**src/rtl/mp_add_sequencer_if.sv**
```systemverilog
// Start/done handshake and operand/result bus for the
// multi-precision add sequencer.
interface mp_add_sequencer_if #(
  parameter int N     = 16,
  parameter int WORDS = 4
);
  logic               start;
  logic [N*WORDS-1:0] op_a;
  logic [N*WORDS-1:0] op_b;
  logic               cin;
  logic               busy;
  logic               done;
  logic [N*WORDS-1:0] result;
  logic               cout;
  logic               overflow;

  modport master (
    output start, op_a, op_b, cin,
    input  busy, done, result, cout, overflow
  );

  modport slave (
    input  start, op_a, op_b, cin,
    output busy, done, result, cout, overflow
  );
endinterface

```
**src/rtl/mp_add_sequencer.sv**
```systemverilog
// Word-serial wide adder: drives one ripple-carry stage LSW first,
// chaining each word's carry-out into the next word's carry-in.
module RippleCarryAdder #(
  parameter int N = 16
) (
  input  logic [N-1:0] A,
  input  logic [N-1:0] B,
  input  logic         Cin,
  output logic [N-1:0] S,
  output logic         Cout
);
  logic [N:0] c;

  assign c[0] = Cin;

  for (genvar i = 0; i < N; i++) begin : g_fa
    assign S[i]   = A[i] ^ B[i] ^ c[i];
    assign c[i+1] = (A[i] & B[i]) | (c[i] & (A[i] ^ B[i]));
  end

  assign Cout = c[N];
endmodule

module mp_add_sequencer #(
  parameter int N     = 16,
  parameter int WORDS = 4
) (
  input logic                clk,
  input logic                rst_n,
  mp_add_sequencer_if.slave  bus
);
  localparam int W  = N * WORDS;
  localparam int IW = $clog2(WORDS);
  localparam logic [IW-1:0] LAST = IW'(WORDS - 1);

  localparam logic [1:0] IDLE = 2'd0;
  localparam logic [1:0] ADD  = 2'd1;
  localparam logic [1:0] DONE = 2'd2;

  logic [1:0]    state;
  logic [IW-1:0] idx;
  logic          carry;
  logic [W-1:0]  a_q;
  logic [W-1:0]  b_q;
  logic [W-1:0]  res_q;
  logic          cout_q;
  logic          ovf_q;

  logic [N-1:0]  wa;
  logic [N-1:0]  wb;
  logic [N-1:0]  s;
  logic          co;

  assign wa = a_q[idx*N +: N];
  assign wb = b_q[idx*N +: N];

  RippleCarryAdder #(.N(N)) u_rca (
    .A    (wa),
    .B    (wb),
    .Cin  (carry),
    .S    (s),
    .Cout (co)
  );

  assign bus.busy     = (state != IDLE);
  assign bus.done     = (state == DONE);
  assign bus.result   = res_q;
  assign bus.cout     = cout_q;
  assign bus.overflow = ovf_q;

  // Sequencer: accept in IDLE, one word per cycle in ADD, pulse in DONE.
  always_ff @(posedge clk or negedge rst_n) begin
    if (!rst_n) begin
      state  <= IDLE;
      idx    <= '0;
      carry  <= 1'b0;
      a_q    <= '0;
      b_q    <= '0;
      res_q  <= '0;
      cout_q <= 1'b0;
      ovf_q  <= 1'b0;
    end else begin
      case (state)
        IDLE: begin
          if (bus.start) begin
            state  <= ADD;
            a_q    <= bus.op_a;
            b_q    <= bus.op_b;
            carry  <= bus.cin;
            idx    <= '0;
            res_q  <= '0;
            cout_q <= 1'b0;
            ovf_q  <= 1'b0;
          end
        end
        ADD: begin
          res_q[idx*N +: N] <= s;
          carry             <= co;
          if (idx == LAST) begin
            state  <= DONE;
            cout_q <= co;
            ovf_q  <= (a_q[W-1] == b_q[W-1]) &&
                      (s[N-1] != a_q[W-1]);
          end else begin
            idx <= idx + 1'b1;
          end
        end
        DONE:    state <= IDLE;
        default: state <= IDLE;
      endcase
    end
  end
endmodule

```
**src/flat_wrapper.sv**
```systemverilog
// flat-port wrapper written by rule: the top's interface ports become plain ports
module mp_add_sequencer_flat 
#(
  parameter int N     = 16,
  parameter int WORDS = 4
)
  (clk, rst_n, bus_start, bus_op_a, bus_op_b, bus_cin, bus_busy, bus_done, bus_result, bus_cout, bus_overflow);
  mp_add_sequencer_if #(.N(N), .WORDS(WORDS)) bus_i ();
  input logic clk;
  input logic rst_n;
  input wire logic [$bits(bus_i.start)-1:0] bus_start;
  input wire logic [$bits(bus_i.op_a)-1:0] bus_op_a;
  input wire logic [$bits(bus_i.op_b)-1:0] bus_op_b;
  input wire logic [$bits(bus_i.cin)-1:0] bus_cin;
  output wire logic [$bits(bus_i.busy)-1:0] bus_busy;
  output wire logic [$bits(bus_i.done)-1:0] bus_done;
  output wire logic [$bits(bus_i.result)-1:0] bus_result;
  output wire logic [$bits(bus_i.cout)-1:0] bus_cout;
  output wire logic [$bits(bus_i.overflow)-1:0] bus_overflow;
  assign bus_i.start = bus_start;
  assign bus_i.op_a = bus_op_a;
  assign bus_i.op_b = bus_op_b;
  assign bus_i.cin = bus_cin;
  assign bus_busy = bus_i.busy;
  assign bus_done = bus_i.done;
  assign bus_result = bus_i.result;
  assign bus_cout = bus_i.cout;
  assign bus_overflow = bus_i.overflow;
  mp_add_sequencer #(.N(N), .WORDS(WORDS)) u_core (.clk(clk), .rst_n(rst_n), .bus(bus_i));
endmodule
```
**config.mk**
```make
export PLATFORM = ihp-sg13g2
export DESIGN_NAME = mp_add_sequencer_flat
export DESIGN_NICKNAME = d
export VERILOG_FILES = /design/src/rtl/mp_add_sequencer_if.sv /design/src/rtl/mp_add_sequencer.sv /design/src/flat_wrapper.sv
export SDC_FILE = /design/constraint.sdc
export NUM_CORES = 1
export LEC_CHECK = 0
export BUFFER_PORTS_ARGS = -buffer_cell sg13g2_buf_1
export CAP_MARGIN = 40
export CORE_ASPECT_RATIO = 0.6
export CORE_MARGIN = 25
export CORE_UTILIZATION = 50
export CTS_CLUSTER_SIZE = 4
export DETAILED_ROUTE_END_ITERATION = 10
export PLACE_DENSITY = 0.76
export SYNTH_ARGS = -nofsm -noshare
export SYNTH_HDL_FRONTEND = slang
export SYNTH_SLANG_ARGS = --single-unit
```
**constraint.sdc**
```tcl
create_clock -name clk -period 3.5 [get_ports clk]
set_input_delay 0.7 -clock clk [delete_from_list [all_inputs] [get_ports clk]]
set_output_delay 0.7 -clock clk [all_outputs]
set_load 0.005 [all_outputs]
```
==> key figures, run 1 <==
Outcome
  – Status: finished, violations left
  – Failing checks: fanout limit

Min path
  – Hold Path Class: flip-flop to flip-flop

Layout
  – Design area: 20300 um^2
  – Filler cells: 1607
  – P&R area growth vs syn: 18.3%
  – Share of cells above drive strength 1: 0.0542
  – Commonest non-fill, non-tap cell in the layout: buf_1
  – Most frequent cells in the layout: buf_1 (292), dfrbpq_1 (199), mux2_1 (129), nand2_1 (99), nand3_1 (73)
  – FF/Latch Area: around 10000 um^2
  – N_diodes: 0
  – Finished Core Util: 0.610
  – Layout Nets: 1197
  – Multi-input logic area: 6820 um^2

CTS
  – Number of buffers created by CTS: 49
  – Post-CTS Setup Inserts: 0
  – Clk sinks: 199
  – TritonCTS clock tree: built
  – Clk Latency, worst-skew pair: 370 ps
  – Clock root cell: buf_8
  – CTS max path bufs: 3
  – H-tree Lvls: 5
  – Post-cts repair resize count: 0
  – CTS hold repair buffers: 0
  – CTS clk-pin slew, worst paths: approximately 30 ps

Yosys
  – Ys Warns: 1
  – Yosys top cell area share: 0.567
  – Avg Synthesized Cell Area: 22.2 um^2
  – Sequential cell area fraction in the yosys report: 0.567
  – Unique masters post-synth: 30
  – Synth area leader: dfrbpq_1
  – Cells after Synth: just under 800
  – Most used DFF post-synth: dfrbpq_1
  – Synth Cell Area: ~17000 um^2
  – Synth top area cells: dfrbpq_1 (57%), mux2_1 (14%), mux4_1 (7.1%)
  – #FFs+latches synth: roughly 200
  – Post-synth net total: 905

Flow run
  – Max_cap viols: 0

Timing
  – Final setup fails: 0
  – Setup TNS Final: 0 ps
  – Fin. max-slew vios: 0
  – Clock skew: 12.1 ps
  – Min Tclk post-route: 2770 ps
  – Worst slew margin: 0.806
  – Period utilisation layout: 0.792
  – Slew @ Worst Pin: slightly below 500 ps
  – Max-fanout violation count: 1
  – Unrepaired setup endpoints after global routing: false
  – F_max: 361 MHz
  – Endpoints failing hold: 0

Detailed routing
  – Drt wl/cell: 35.5 um
  – Drt via density: ~6.3
  – Final WL: approximately 38000 um
  – 1st-pass router iterations: 4
  – Total number of vias: 6761
  – ANT nets after route: 0
  – Iteration-0 DRC Markers: 320
  – DRC Markers: 0

Global routing
  – Global route overflow: 0
  – Global-route wire length before repair: 56100 um
  – Vias in the first global route: 7326
  – Initial antenna violation count: 0
  – Pin count of the biggest net entering global routing: 17
  – Overall routing resource usage: 0.0878

Setup path
  – CP endpoint kind: flip-flop
  – Largest fanout on the critical path: 8
  – Startpoint Class: flip-flop
  – Worst EP arrival: 3020 ps
  – Required @ worst endpoint: 3740 ps
  – Crit Path Category: flip-flop to flip-flop

Place
  – Port Buffers: about 200
  – Final HPWL DP: 30600 um
  – Placed inst area: 18800 um^2
  – Gp weighted congestion: 0.531

Floorplan
  – Core Box Area: about 33000 um^2
  – Initial Util: 0.515
  – Die Width: 289 um
  – IO Pins: 200
  – Total die area: 56000 um^2
  – Std-Cell Rows: 37
  – Die Y: 194 um
  – # Taps: 0
-- worst paths after layout --
kind	endpoint	depth (start not counted)	slack, ps	from
max in group asynchronous	u_core.b_q[42]	5	1910	rst_n
hold / removal	u_core.bus.result[55]	2	280	u_core.bus.result[55]
setup reg to reg	u_core.bus.overflow	12	730	u_core.idx[0]
setup / recovery	u_core.bus.overflow	12	730	u_core.idx[0]
min in group asynchronous	u_core.bus.result[33]	1	700	rst_n
hold reg to reg	u_core.bus.result[55]	2	280	u_core.bus.result[55]
-- critical path, cell delays in order (launching register included) --
cell	delay, ps
dfrbpq_1	380
buf_1	250
buf_1	260
mux4_1	350
a22oi_1	130
or3_1	130
a221oi_1	100
nor2_1	90
o21ai_1	110
a221oi_1	230
xnor2_1	310
mux2_1	230
o21ai_1	70
-- area by class of cell --
cell class	count	area share
multi-input cells	508	0.335
clock buffers	49	0.0739
flip-flops and latches	199	0.479
inverters	9	0.00241
repair buffers	298	0.107
clock inverters	7	0.00187
-- routing by layer --
metal	global-route usage	wire [um]
Metal3	0.154	18200
Metal4	0.000702	545
Metal5	0	0
Metal2	0.202	19300
-- metrics by stage --
step / std cells / hold WS (ps) / setup slack, ps
floorplan: 773 / 274 / 1540
global placement: 1014 / 276 / 849
detailed placement: 1014 / 279 / 785
CTS: 1070 / 286 / 768
global route: 1070 / 301 / 589
finish: 1070 / 282 / 727
-- cell usage after synthesis, drive strengths merged (12+ instances only) --
cell type,number
nor3,12
buf,57
dfrbpq,199
a21o,17
o21ai,25
xnor2,25
mux2,129
nand3,73
mux4,32
nand2,99
nor2,21
-- flip-flops by register name, indices dropped and copies added (netlist names) --
name	cells
u_core.a_q	64
u_core.b_q	64
u_core.bus.cout	1
u_core.bus.overflow	1
u_core.bus.result	64
u_core.carry	1
u_core.idx	2
u_core.state	2
-- cells by family after synthesis --
| kind of cell | Yosys count | share of synthesized area |
|---|---|---|
| and+or+nand+nor | 257 | 0.127 |
| DFF | 199 | 0.567 |
| muxes | 161 | 0.207 |
| buffers and inverters | 66 | 0.0364 |
| AOI/OAI and AO/OA | 59 | 0.0370 |
| xor gates and xnor gates | 31 | 0.0262 |
Power of run 1 is not shown: default switching activity piles up to over one toggle a cycle in this logic, so the estimate is an artifact.
==> run 2: changes to the inputs <==
- clock period: 3.5 -> 2.76 ns (I/O delays scaled with it)
==> run 2 against run 1 <==
Effect of this change:
- sequential cell count unchanged
- maximum frequency increased by 12%
- the flow still finishes with violations (fanout limit)
- first-iteration DRC count grew 22%
- sequential share of layout area shrank 0.31 points
- critical path type unchanged
- worst setup slack got worse by 430 ps
- die area unchanged
- clock-buffer cell count unchanged
- final cell count grew 1.1%
- clock skew is 3.6 ps lower
- critical path depth decreased by 1
- routed wire length up 2.1%
==> key figures, run 2 (synthesized netlist as in run 1, its figures left out) <==
Place
  – Gp weighted congestion: 0.537
  – Port Buffers: 199
  – Final HPWL DP: slightly above 30000 um
  – Pre-CTS setup slack: roughly 100 ps
  – Placed inst area: 18900 um^2

CTS
  – CTS clk-pin slew, worst paths: 30 ps
  – Number of buffers created by CTS: 49
  – CTS max path bufs: 3
  – Clk sinks: 199
  – Clock root cell: buf_8
  – Clk Latency, worst-skew pair: 370 ps
  – Post-cts repair resize count: 0
  – H-tree Lvls: 5
  – TritonCTS clock tree: built

Global routing
  – Pin count of the biggest net entering global routing: 17
  – Global-route wire length before repair: 57000 um
  – Global route overflow: 0
  – Vias in the first global route: 7401
  – Initial antenna violation count: 0
  – Overall routing resource usage: 0.0902

Detailed routing
  – DRC Markers: 0
  – Final WL: around 39000 um
  – Iteration-0 DRC Markers: 391
  – 1st-pass router iterations: 4
  – Drt via density: 6.31
  – Drt wl/cell: 35.9 um
  – ANT nets after route: 0
  – Total number of vias: 6823

Timing
  – Worst slew margin: 0.764
  – Slew @ Worst Pin: about 600 ps
  – Min Tclk post-route: about 2500 ps
  – Setup TNS Final: 0 ps
  – Final setup fails: 0
  – F_max: 405 MHz
  – Period utilisation layout: 0.894
  – Fin. max-slew vios: 0
  – Final WS setup: 293 ps
  – Endpoints failing hold: 0
  – Max-fanout violation count: 1
  – Unrepaired setup endpoints after global routing: false
  – Clock skew: 8.47 ps

Floorplan
  – Die Y: 194 um
  – Total die area: around 56000 um^2
  – # Taps: 0
  – IO Pins: 200
  – Core Box Area: 33400 um^2
  – Std-Cell Rows: 37
  – Die Width: roughly 290 um
  – Initial Util: 0.515

Min path
  – Hold Path Class: flip-flop to flip-flop

Setup path
  – Largest fanout on the critical path: 8
  – Worst EP arrival: 2700 ps
  – Crit path cell chain: buf_4 > mux4_1 > nand2_1 > and3_1 > a21oi_2 > a22oi_1 > o21ai_1 > a21o_1 > o21ai_1 > xnor2_1 > o21ai_1
  – Required @ worst endpoint: approximately 3000 ps
  – R2r setup slk: 290 ps
  – Startpoint Class: flip-flop
  – CP endpoint kind: flip-flop
  – Critical Path Max Stage Delay: 380 ps
  – CP max-delay cell: xnor2_1
  – Crit Path Category: flip-flop to flip-flop
  – CP most frequent cell: o21ai_1

Layout
  – Finished Core Util: 0.614
  – Multi-input logic area: 6820 um^2
  – FF/Latch Area: 9750 um^2
  – Layout Nets: 1209
  – N_diodes: 0
  – Design area: 20500 um^2
  – Filler cells: 1602
  – Commonest non-fill, non-tap cell in the layout: buf_1
  – Share of cells above drive strength 1: 0.0582
  – Most frequent cells in the layout: buf_1 (299), dfrbpq_1 (199), mux2_1 (129), nand2_1 (99), nand3_1 (73)
  – P&R area growth vs syn: 19.0%

Outcome
  – Failing checks: fanout limit
  – Status: finished, violations left

Flow run
  – Max_cap viols: 0
[run 2: cell count changes in the layout (fill, tap and decap cells not counted)]
cell and delta:
buf_8 +2, buf_4 +1, buf_2 +2, buf_1 +7
[run 2: layout make-up]
type	instances	area share
clock inverters	7	0.00186
repair buffers	310	0.113
clock buffers	49	0.0735
inverters	9	0.00239
multi-input cells	508	0.333
flip-flops and latches	199	0.476
[run 2: repair_timing]
item	CTS	global route
hold buffers	0	0
endpoints found under the setup margin	0	1
setup buffers	0	1
[run 2: through the flow]
| step | hold slack, ps | cells |
|---|---|---|
| CTS | 288 | 1081 |
| global placement | 276 | 1024 |
| finish | 284 | 1082 |
| global route | 301 | 1082 |
| detailed placement | 280 | 1025 |
| floorplan | 274 | 773 |
[run 2: worst paths after layout]
kind                            cells past startpoint               endpoint                  start
min in group asynchronous                           2  u_core.bus.result[21]                  rst_n
max in group asynchronous                           4         u_core.a_q[46]                  rst_n
worst max-delay path                               11  u_core.bus.result[43]          u_core.idx[0]
worst min register to register                      2  u_core.bus.result[55]  u_core.bus.result[55]
worst min-delay path                                2  u_core.bus.result[55]  u_core.bus.result[55]
worst max register to register                     11  u_core.bus.result[43]          u_core.idx[0]
[run 2: layer usage]
metal   global-route usage  part of all wire  routed length (um)  vias to the layer above
Metal1                   -                 -                   -                     3547
Metal2               0.210              0.51               19600                     3170
Metal3               0.156              0.48               18500                      104
Metal4             0.00156             0.016                 606                        2
Metal5                   0           0.00018                   7                        -
[run 2: worst max-delay path, delay by kind of cell, from the launching register on]
family	cells	cell delay (ps)
AOI/OAI and AO/OA	6	940
xor gates and xnor gates	1	380
and+or+nand+nor	2	190
buffers and inverters	1	210
muxes	1	320
DFF	1	280
Power of run 2 is left out for the same reason.
